`config.mk`:
```
export PLATFORM = ihp-sg13g2
export DESIGN_NAME = z80_bus_responder_flat
export DESIGN_NICKNAME = d
export VERILOG_FILES = /design/src/rtl/z80_bus_responder_pkg.sv /design/src/rtl/z80_bus_responder_if.sv /design/src/rtl/z80_bus_responder_cycle_decode.sv /design/src/rtl/z80_bus_responder.sv /design/src/flat_wrapper.sv
export SDC_FILE = /design/constraint.sdc
export NUM_CORES = 1
export LEC_CHECK = 0
export BUFFER_PORTS_ARGS = -buffer_cell sg13g2_buf_1
export CORE_MARGIN = 18
export CORE_UTILIZATION = 50
export CTS_CLUSTER_SIZE = 7
export DETAILED_ROUTE_END_ITERATION = 12
export GPL_TIMING_DRIVEN = 0
export PLACE_DENSITY_LB_ADDON = 0.08
export SYNTH_ARGS = -nofsm -noshare
export SYNTH_HDL_FRONTEND = slang
export SYNTH_SLANG_ARGS = --single-unit
```
`constraint.sdc`:
```
create_clock -name CPUCLK -period 2.35 [get_ports CPUCLK]
set_input_delay 0.47 -clock CPUCLK [delete_from_list [all_inputs] [get_ports CPUCLK]]
set_output_delay 0.47 -clock CPUCLK [all_outputs]
set_load 0.02 [all_outputs]
```
`src/rtl/z80_bus_responder_pkg.sv`:
```
// Shared types for the Z80 bus responder: bus cycle kinds, responder FSM
// states and the wait counter width.
package z80_bus_pkg;

   localparam int WAIT_CNT_W = 4;

   typedef enum logic [2:0] {
      K_MRD  = 3'd0,
      K_MWR  = 3'd1,
      K_IORD = 3'd2,
      K_IOWR = 3'd3,
      K_INTA = 3'd4
   } bus_kind_t;

   typedef enum logic [1:0] {
      S_IDLE,
      S_ACCESS,
      S_HOLD,
      S_DONE
   } resp_state_t;

   // Cycles that return data to the CPU.
   function automatic logic kind_is_read(input bus_kind_t k);
      return (k == K_MRD) || (k == K_IORD) || (k == K_INTA);
   endfunction

   // Cycles that receive the extra IO wait states.
   function automatic logic kind_is_io(input bus_kind_t k);
      return (k == K_IORD) || (k == K_IOWR) || (k == K_INTA);
   endfunction

endpackage

```
`src/rtl/z80_bus_responder_if.sv`:
```
// CPU pin bundle plus backend handshake for the Z80 bus responder.
// slave: the responder; master: CPU/system/backend side driving it.
interface z80_bus_responder_if;

   logic [15:0] A;
   logic [7:0]  D_in;
   logic [7:0]  D_out;
   logic        D_oe;
   logic        nM1;
   logic        nMREQ;
   logic        nIORQ;
   logic        nRD;
   logic        nWR;
   logic        nRFSH;
   logic        nWAIT;
   logic        nINT;
   logic        irq_req;
   logic [7:0]  irq_vector;
   logic        be_req;
   logic [2:0]  be_kind;
   logic [15:0] be_addr;
   logic [7:0]  be_wdata;
   logic [7:0]  be_rdata;
   logic        be_ack;

   modport slave (
      input  A, D_in, nM1, nMREQ, nIORQ, nRD, nWR, nRFSH,
      input  irq_req, irq_vector, be_rdata, be_ack,
      output D_out, D_oe, nWAIT, nINT, be_req, be_kind, be_addr, be_wdata
   );

   modport master (
      output A, D_in, nM1, nMREQ, nIORQ, nRD, nWR, nRFSH,
      output irq_req, irq_vector, be_rdata, be_ack,
      input  D_out, D_oe, nWAIT, nINT, be_req, be_kind, be_addr, be_wdata
   );

endinterface

```
`src/rtl/z80_bus_responder_cycle_decode.sv`:
```
// Combinational decode of Z80 control pins into a bus cycle kind.
// Refresh (nMREQ with nRFSH low) yields no cycle; nMREQ and nIORQ both low
// is flagged illegal and also yields no cycle.
module z80_cycle_decode
   import z80_bus_pkg::*;
(
   input  logic      nM1,
   input  logic      nMREQ,
   input  logic      nIORQ,
   input  logic      nRD,
   input  logic      nWR,
   input  logic      nRFSH,
   output logic      valid,
   output bus_kind_t kind,
   output logic      illegal
);

   // Priority decode: memory first, then IO/INTA, INTA qualified by nM1.
   always_comb begin
      valid   = 1'b0;
      kind    = K_MRD;
      illegal = !nMREQ && !nIORQ;
      if (!illegal) begin
         if (!nMREQ && nRFSH) begin
            if (!nRD) begin
               valid = 1'b1;
               kind  = K_MRD;
            end else if (!nWR) begin
               valid = 1'b1;
               kind  = K_MWR;
            end
         end else if (!nIORQ) begin
            if (!nM1) begin
               valid = 1'b1;
               kind  = K_INTA;
            end else if (!nRD) begin
               valid = 1'b1;
               kind  = K_IORD;
            end else if (!nWR) begin
               valid = 1'b1;
               kind  = K_IOWR;
            end
         end
      end
   end

endmodule

```
`src/rtl/z80_bus_responder.sv`:
```
// Z80 bus slave: decodes CPU cycles, forwards them to a backend over
// req/ack, stretches the cycle with nWAIT, drives read data back and
// generates nINT with vector return during interrupt acknowledge.
module z80_bus_responder
   import z80_bus_pkg::*;
#(
   parameter int unsigned MIN_WAIT       = 0,
   parameter int unsigned IO_EXTRA_WAIT  = 0,
   parameter logic [7:0]  VECTOR_DEFAULT = 8'hFF
) (
   input  logic CPUCLK,
   input  logic nRESET,
   z80_bus_responder_if.slave bus
);

   localparam logic [WAIT_CNT_W-1:0] MEM_WAIT = WAIT_CNT_W'(MIN_WAIT);
   localparam logic [WAIT_CNT_W-1:0] IO_WAIT  = WAIT_CNT_W'(MIN_WAIT + IO_EXTRA_WAIT);

   logic      dec_valid;
   bus_kind_t dec_kind;
   logic      dec_illegal;

   resp_state_t             state_q,    state_d;
   bus_kind_t               kind_q,     kind_d;
   logic [15:0]             addr_q,     addr_d;
   logic [7:0]              wdata_q,    wdata_d;
   logic [7:0]              rdata_q,    rdata_d;
   logic [WAIT_CNT_W-1:0]   cnt_q,      cnt_d;
   logic                    req_q,      req_d;
   logic                    ack_seen_q, ack_seen_d;
   logic                    nwait_q,    nwait_d;
   logic                    nint_q,     nint_d;
   logic                    oe_q,       oe_d;
   logic [7:0]              dout_q,     dout_d;

   logic [WAIT_CNT_W-1:0]   cnt_dec;
   logic                    ack_any;
   logic                    strobe_low;

   z80_cycle_decode u_decode (
      .nM1     (bus.nM1),
      .nMREQ   (bus.nMREQ),
      .nIORQ   (bus.nIORQ),
      .nRD     (bus.nRD),
      .nWR     (bus.nWR),
      .nRFSH   (bus.nRFSH),
      .valid   (dec_valid),
      .kind    (dec_kind),
      .illegal (dec_illegal)
   );

   // Next-state and registered-output logic for the responder FSM.
   always_comb begin
      state_d    = state_q;
      kind_d     = kind_q;
      addr_d     = addr_q;
      wdata_d    = wdata_q;
      rdata_d    = rdata_q;
      cnt_d      = cnt_q;
      req_d      = req_q;
      ack_seen_d = ack_seen_q;
      nwait_d    = nwait_q;
      nint_d     = ~bus.irq_req;
      oe_d       = oe_q;
      dout_d     = dout_q;

      cnt_dec    = (cnt_q == '0) ? '0 : cnt_q - WAIT_CNT_W'(1);
      ack_any    = ack_seen_q || bus.be_ack;
      strobe_low = (kind_q == K_INTA) ? !bus.nIORQ : !bus.nRD;

      unique case (state_q)
         S_IDLE: begin
            if (dec_valid) begin
               state_d    = S_ACCESS;
               kind_d     = dec_kind;
               addr_d     = bus.A;
               wdata_d    = bus.D_in;
               req_d      = 1'b1;
               ack_seen_d = 1'b0;
               nwait_d    = 1'b0;
               cnt_d      = kind_is_io(dec_kind) ? IO_WAIT : MEM_WAIT;
               if (dec_kind == K_INTA) begin
                  // Vector preloaded here; backend data replaces it on ack.
                  rdata_d = bus.irq_vector;
                  nint_d  = 1'b1;
               end
            end
         end
         S_ACCESS: begin
            cnt_d = cnt_dec;
            if (kind_q == K_INTA) nint_d = 1'b1;
            if (bus.be_ack) begin
               ack_seen_d = 1'b1;
               req_d      = 1'b0;
               if (kind_is_read(kind_q)) rdata_d = bus.be_rdata;
            end
            // Ack and counter expiry on the same edge release nWAIT at once.
            if (ack_any && (cnt_dec == '0)) begin
               state_d = S_HOLD;
               nwait_d = 1'b1;
               oe_d    = kind_is_read(kind_q) && strobe_low;
               if (kind_is_read(kind_q))
                  dout_d = bus.be_ack ? bus.be_rdata : rdata_q;
            end
         end
         S_HOLD: begin
            if (kind_q == K_INTA) nint_d = 1'b1;
            oe_d = kind_is_read(kind_q) && strobe_low;
            if (bus.nMREQ && bus.nIORQ) begin
               state_d = S_DONE;
               oe_d    = 1'b0;
            end
         end
         S_DONE: begin
            state_d = S_IDLE;
         end
         default: begin
            state_d = S_IDLE;
         end
      endcase
   end

   // State and output registers; reset drops any pending request at once.
   always_ff @(posedge CPUCLK or negedge nRESET) begin
      if (!nRESET) begin
         state_q    <= S_IDLE;
         kind_q     <= K_MRD;
         addr_q     <= '0;
         wdata_q    <= '0;
         rdata_q    <= VECTOR_DEFAULT;
         cnt_q      <= '0;
         req_q      <= 1'b0;
         ack_seen_q <= 1'b0;
         nwait_q    <= 1'b1;
         nint_q     <= 1'b1;
         oe_q       <= 1'b0;
         dout_q     <= '0;
      end else begin
         state_q    <= state_d;
         kind_q     <= kind_d;
         addr_q     <= addr_d;
         wdata_q    <= wdata_d;
         rdata_q    <= rdata_d;
         cnt_q      <= cnt_d;
         req_q      <= req_d;
         ack_seen_q <= ack_seen_d;
         nwait_q    <= nwait_d;
         nint_q     <= nint_d;
         oe_q       <= oe_d;
         dout_q     <= dout_d;
      end
   end

   // Flag simultaneous memory and IO requests seen while idle.
   always_ff @(posedge CPUCLK) begin
      if (nRESET && (state_q == S_IDLE))
         assert (!dec_illegal)
         else $warning("z80_bus_responder: nMREQ and nIORQ low together, cycle ignored");
   end

   assign bus.be_req   = req_q;
   assign bus.be_kind  = kind_q;
   assign bus.be_addr  = addr_q;
   assign bus.be_wdata = wdata_q;
   assign bus.nWAIT    = nwait_q;
   assign bus.nINT     = nint_q;
   assign bus.D_oe     = oe_q;
   assign bus.D_out    = dout_q;

endmodule

```
`src/flat_wrapper.sv`:
```
// flat-port wrapper written by rule: the top's interface ports become plain ports
module z80_bus_responder_flat import z80_bus_pkg::*;
#(
   parameter int unsigned MIN_WAIT       = 0,
   parameter int unsigned IO_EXTRA_WAIT  = 0,
   parameter logic [7:0]  VECTOR_DEFAULT = 8'hFF
)
  (CPUCLK, nRESET, bus_A, bus_D_in, bus_nM1, bus_nMREQ, bus_nIORQ, bus_nRD, bus_nWR, bus_nRFSH, bus_irq_req, bus_irq_vector, bus_be_rdata, bus_be_ack, bus_D_out, bus_D_oe, bus_nWAIT, bus_nINT, bus_be_req, bus_be_kind, bus_be_addr, bus_be_wdata);
  z80_bus_responder_if bus_i ();
  input  logic CPUCLK;
  input  logic nRESET;
  input wire logic [$bits(bus_i.A)-1:0] bus_A;
  input wire logic [$bits(bus_i.D_in)-1:0] bus_D_in;
  input wire logic [$bits(bus_i.nM1)-1:0] bus_nM1;
  input wire logic [$bits(bus_i.nMREQ)-1:0] bus_nMREQ;
  input wire logic [$bits(bus_i.nIORQ)-1:0] bus_nIORQ;
  input wire logic [$bits(bus_i.nRD)-1:0] bus_nRD;
  input wire logic [$bits(bus_i.nWR)-1:0] bus_nWR;
  input wire logic [$bits(bus_i.nRFSH)-1:0] bus_nRFSH;
  input wire logic [$bits(bus_i.irq_req)-1:0] bus_irq_req;
  input wire logic [$bits(bus_i.irq_vector)-1:0] bus_irq_vector;
  input wire logic [$bits(bus_i.be_rdata)-1:0] bus_be_rdata;
  input wire logic [$bits(bus_i.be_ack)-1:0] bus_be_ack;
  output wire logic [$bits(bus_i.D_out)-1:0] bus_D_out;
  output wire logic [$bits(bus_i.D_oe)-1:0] bus_D_oe;
  output wire logic [$bits(bus_i.nWAIT)-1:0] bus_nWAIT;
  output wire logic [$bits(bus_i.nINT)-1:0] bus_nINT;
  output wire logic [$bits(bus_i.be_req)-1:0] bus_be_req;
  output wire logic [$bits(bus_i.be_kind)-1:0] bus_be_kind;
  output wire logic [$bits(bus_i.be_addr)-1:0] bus_be_addr;
  output wire logic [$bits(bus_i.be_wdata)-1:0] bus_be_wdata;
  assign bus_i.A = bus_A;
  assign bus_i.D_in = bus_D_in;
  assign bus_i.nM1 = bus_nM1;
  assign bus_i.nMREQ = bus_nMREQ;
  assign bus_i.nIORQ = bus_nIORQ;
  assign bus_i.nRD = bus_nRD;
  assign bus_i.nWR = bus_nWR;
  assign bus_i.nRFSH = bus_nRFSH;
  assign bus_i.irq_req = bus_irq_req;
  assign bus_i.irq_vector = bus_irq_vector;
  assign bus_i.be_rdata = bus_be_rdata;
  assign bus_i.be_ack = bus_be_ack;
  assign bus_D_out = bus_i.D_out;
  assign bus_D_oe = bus_i.D_oe;
  assign bus_nWAIT = bus_i.nWAIT;
  assign bus_nINT = bus_i.nINT;
  assign bus_be_req = bus_i.be_req;
  assign bus_be_kind = bus_i.be_kind;
  assign bus_be_addr = bus_i.be_addr;
  assign bus_be_wdata = bus_i.be_wdata;
  z80_bus_responder #(.MIN_WAIT(MIN_WAIT), .IO_EXTRA_WAIT(IO_EXTRA_WAIT), .VECTOR_DEFAULT(VECTOR_DEFAULT)) u_core (.CPUCLK(CPUCLK), .nRESET(nRESET), .bus(bus_i));
endmodule
```
Yosys cells after proc, flatten, opt, wreduce, memory -nomap -nowiden
Index checks and enable logic that the tools add are counted.

Input bits: 50. Flip-flop bits (word level): 54. Output and inout port bits: 39.

Add/subtract/negate cells: 1. Reductions and logical operators: 26. Eq/ne operators: 12. Muxes and demuxes: 43. Bitwise gates (word level): 1.

Operators by type and width (number): two-way mux 8 bit (5); two-way mux 1 bit (19); case mux 8 bit (2 select lines) (1); two-way mux 3 bit (4); AND reduction 3 bit (4); two-way mux 2 bit (5); inequality test 2 x 1 -> 1 bit (second input constant) (5); case mux 1 bit (2 select lines) (5); logical NOT 4 bit (2); two-way mux 4 bit (2); case mux 2 bit (4 select lines) (1); case mux 4 bit (2 select lines) (1); == test 3 bit (second input constant) (2); AND reduction 2 bit (3); logical AND 1 bit (5); AND reduction 5 bit (1); == test 2 bit (second input constant) (2); nonzero test 2 bit (2); subtractor 4 x 1 -> 4 bit (second input constant) (1); == test 3 x 2 -> 1 bit (second input constant) (1); logical NOT 1 bit (3); logical NOT 3 bit (1); logical OR 1 bit (3); == test 2 x 1 -> 1 bit (second input constant) (1); 4 further kinds (4).

Logic depth before layout (Yosys ltp)
Depth in word-level cells: 10. Mapped depth: 7. Depth with buffers taken out: 4.

Hierarchy
From an unflattened synthesis, not the netlist that was laid out.

Cells, all modules: 213. Area, all modules: 4369.0 µm².

By module, submodules not included: z80_bus_responder (seq. area each 2645.4 µm², instances 1, area each 4262.0 µm², cells an instance 202); z80_cycle_decode (seq. area each 0.0 µm², instances 1, area each 107.0 µm², cells an instance 11).

Worst setup path before layout
Ideal clock, no wire load.

Path type: input-to-reg. From: input port bus_nIORQ. To: register u_core.addr_q[14], in the netlist u_core.bus.be_addr[14]. Cell stages on the path: 6. Slack: 1.072 ns. Library setup time: 0.122 ns. Arrival time: 1.156 ns. Cells stage by stage: nand2b_2 -> a21o_2 -> a21oi_2 -> buf_8 -> buf_16 -> mux2_1.

Word-level cells in the longest chain between the ends: 4. Elaborated cells between the ends (all ways): 6.

RTL lines: from (decl) (RTL line flat_wrapper.sv:16) `input wire logic [$bits(bus_i.nIORQ)-1:0] bus_nIORQ;`; two-way mux 1 bit or logical NOT 1 bit (tied branches) (RTL line z80_bus_responder_cycle_decode.sv:32, z80_bus_responder_cycle_decode.sv:22); two-way mux 1 bit or logical AND 1 bit (tied branches) (RTL line z80_bus_responder_cycle_decode.sv:24, z80_bus_responder_cycle_decode.sv:22); two-way mux 1 bit * (RTL line z80_bus_responder_cycle_decode.sv:23) `if (!illegal) begin`; AND reduction 2 bit (no source line) *; to (signal assigned) (RTL line z80_bus_responder.sv:141) `addr_q <= addr_d;`; to (decl) (RTL line z80_bus_responder.sv:25) `logic [15:0] addr_q, addr_d;`.

Every way passes the cells marked *; elsewhere a longest branch is shown, timed or not. A chain may end at the register's enable or synchronous reset.

Worst setup path in the final report
From: input port bus_nIORQ. To: register u_core.wdata_q[5], in the netlist u_core.bus.be_wdata[5].

Word-level cells in the longest chain between the ends: 4. Elaborated cells between the ends (all ways): 6.

RTL lines: two-way mux 1 bit or logical NOT 1 bit (tied branches) (RTL line z80_bus_responder_cycle_decode.sv:32, z80_bus_responder_cycle_decode.sv:22); two-way mux 1 bit or logical AND 1 bit (tied branches) (RTL line z80_bus_responder_cycle_decode.sv:24, z80_bus_responder_cycle_decode.sv:22); two-way mux 1 bit * (RTL line z80_bus_responder_cycle_decode.sv:23); AND reduction 2 bit (no source line) *; to (signal assigned) (RTL line z80_bus_responder.sv:142) `wdata_q <= wdata_d;`; to (decl) (RTL line z80_bus_responder.sv:26) `logic [7:0] wdata_q, wdata_d;`.

Marked as above.

==> impl_metrics.json <==
{
  "status": "finished clean",
  "power_frac_comb": 0.329,
  "die_y_um": 132,
  "worstSetupStartpointType": "input pin",
  "crit_path_frequent_cell": "buf_1",
  "path_class": "in2reg",
  "grt_pass1_wl_um": 13800,
  "critical_path_buf_inv_count": 5,
  "gp_congestion": 0.524,
  "multi_input_area_um2": 1720,
  "min_from": "u_core.bus.D_out[6]",
  "power_switching_share": 0.274,
  "coreArea_um2": 9030,
  "clk_path_buf_depth": 2,
  "max_freq_ghz": 0.564,
  "max_slew_margin": 0.873,
  "setup_viol": 0,
  "antenna_found_initial": 0,
  "worstPathRequired_ns": 2.47,
  "timing.final.ws_setup_ns": 0.576,
  "io_pins": 89,
  "insertedDiodeCount": 0,
  "crit_family": "buffers and inverters",
  "finalHoldViolations": 0,
  "synth_ff_type": "dfrbpq_1",
  "rows": 25,
  "yosysTopAreaCellShare": 0.577,
  "cts_buffers": 9,
  "drtPass1Iterations": 4,
  "synth_area_leaders": "dfrbpq_1 (58%), mux2_1 (10%), o21ai_1 (4.2%), mux2_2 (3.0%), a21oi_1 (3.0%)",
  "syn_nets": 270,
  "rsz0062_at_grt": "no",
  "synth_common_cells": "dfrbpq_1 (54), mux2_1 (26), o21ai_1 (21)",
  "grt-ovfl-total": 0,
  "path_cells": "buf_1 -> nand2b_2 -> a21o_2 -> a21oi_2 -> buf_8 -> buf_1 -> buf_16 -> buf_1 -> mux2_1",
  "cts_setup_buffers": 0,
  "cts_resized": 0,
  "cts_sinks": 54,
  "p_leak_nw": 247,
  "dp.final_hpwl_um": 7090,
  "ctsHoldBuffers": 0,
  "drv_fanout": 0,
  "hold_path.class": "reg2reg",
  "p_seq_frac": 0.573,
  "fillers": 492,
  "syn_area_um2": 4590,
  "cts_tree": "built",
  "crit_fanout": 8,
  "yosysMostFrequentCell": "dfrbpq_1",
  "yosysSeqAreaShare": 0.577,
  "synth_top_area_cell": "dfrbpq_1",
  "root_buffer": "buf_4",
  "fin_crit_ns": 1.77,
  "power_frac_clock": 0.098,
  "drcViolationCount": 0,
  "crit_path_start": "bus_nIORQ",
  "die_x_um": 132,
  "maxCapViolations": 0,
  "max-vdd-ir-drop_v": 0.00399,
  "regArea_um2": 2650,
  "track_usage": 0.0723,
  "timing.final.max_slew_violations": 0,
  "grt_pass1_vias": 2148,
  "critPathMaxStageDelay_ns": 0.27,
  "die_area_um2": 17400,
  "area_growth_syn_to_layout_pct": 19.8,
  "finalPower_mw": 3.44,
  "yosys_register_bits": 54,
  "clk_latency_ns": 0.24,
  "ys_types": 30,
  "taps": 0,
  "holdWs_ns": 0.288,
  "io_buffers": 87,
  "worst_pin_slew_ns": 0.317,
  "skew_ns": 0.00575,
  "fin_nets": 387,
  "wl_per_cell_um": 26.1,
  "post-place-ws_ns": 0.318,
  "ys_warn_count": 1,
  "clk_pin_slew_ns": 0.05,
  "netlist_instances": 220,
  "vias": 1915,
  "wl_um": 8810,
  "power-per-cell-area_nw_per_um2": 625,
  "p_int_mw": 2.50,
  "finalCritPeriodShare": 0.755,
  "slowest_stage": "buf_1",
  "drtAntennaViolNets": 0,
  "rr_startpoint": "u_core.state_q[0]",
  "switching_power_mw": 0.940,
  "crit_path_end_kind": "flip-flop",
  "start_util": 0.508,
  "syn_area_per_cell_um2": 20.9,
  "cp_data_arrival_time_ns": 1.90,
  "grt_max_degree": 9,
  "drive_above_1_share": 0.0920,
  "viasPerCell": 5.68,
  "drtIter0Drc": 107,
  "setup_tns_ns": 0,
  "htreeDepth": 3
}
[cell usage in the layout, fill, tap and decap left out, types with 3 or more instances in the layout]
cell type    n
dfrbpq_1    54
nor4_1       3
o21ai_1     21
a21oi_1     15
mux2_1      26
nor2b_1      4
and3_1       4
and2_1       3
buf_2        3
a21o_1       5
nand3_1      5
nand2b_1    11
nor3_1       4
buf_1      109
buf_4       11
nand4_1      6
nand2_1     13
mux2_2       7
nor2_1      11
inv_1        8
[kinds of logic after synthesis]
family | synth area share
buf+inv | 0.0490
mux | 0.133
flops | 0.577
compound gates | 0.0977
simple gates | 0.144
[routing by layer]
metal	vias up	wire, um	global-route usage
Metal4	0	63	0
Metal2	849	4740	0.181
Metal5	-	0	0
Metal3	11	4000	0.116
Metal1	1055	-	-
[registers in the layout (all words and copies together), names as in the netlist]
name / flops
u_core.cnt_q: 4
u_core.bus.nINT: 1
u_core.bus.be_kind: 3
u_core.bus.nWAIT: 1
u_core.bus.D_out: 8
u_core.bus.be_wdata: 8
u_core.state_q: 2
u_core.ack_seen_q: 1
u_core.bus.be_req: 1
u_core.bus.be_addr: 16
u_core.bus.D_oe: 1
u_core.rdata_q: 8
[final timing paths]
path	to	slack [ns]	cells after the start
min	u_core.bus.D_out[6]	0.29	2
min in group asynchronous	u_core.state_q[1]	0.57	2
min reg2reg	u_core.bus.D_out[6]	0.29	2
max in group asynchronous	u_core.bus.be_addr[13]	1.22	4
max	u_core.bus.be_wdata[5]	0.58	9
max reg2reg	u_core.bus.be_wdata[5]	0.87	7
[stage by stage]
| step | util | std cells | cell area, um^2 |
|---|---|---|---|
| floorplan | - | 220 | 4590 |
| global placement | 0.578 | 307 | 5220 |
| detailed placement | 0.594 | 326 | 5360 |
| CTS | 0.609 | 337 | 5500 |
| global route | 0.609 | 337 | 5500 |
| finish | 0.609 | 337 | 5500 |
[power groups by stage]
stage               Combinational [mW]  Sequential [mW]  Clock, mW
floorplan                        0.605             2.14          0
global placement                  1.11             1.98          0
detailed placement                1.14             1.99          0
CTS                               1.15             1.97      0.347
global route                      1.24             2.00      0.377
finish                            1.13             1.97      0.337
[final cells by class]
type / count / area share
Multi-Input combinational cell: 149 / 0.312
Buffer: 11 / 0.0350
Inverter: 6 / 0.00594
Timing Repair Buffer: 106 / 0.140
Clock buffer: 9 / 0.0238
Sequential cell: 54 / 0.481
Clock inverter: 2 / 0.00198
[tightest hold or removal path: stages, from the launching register on]
cell and delay (ns):
dfrbpq_1 0.18, nand2_1 0.04, o21ai_1 0.04
(Power assumes the default switching activity.)
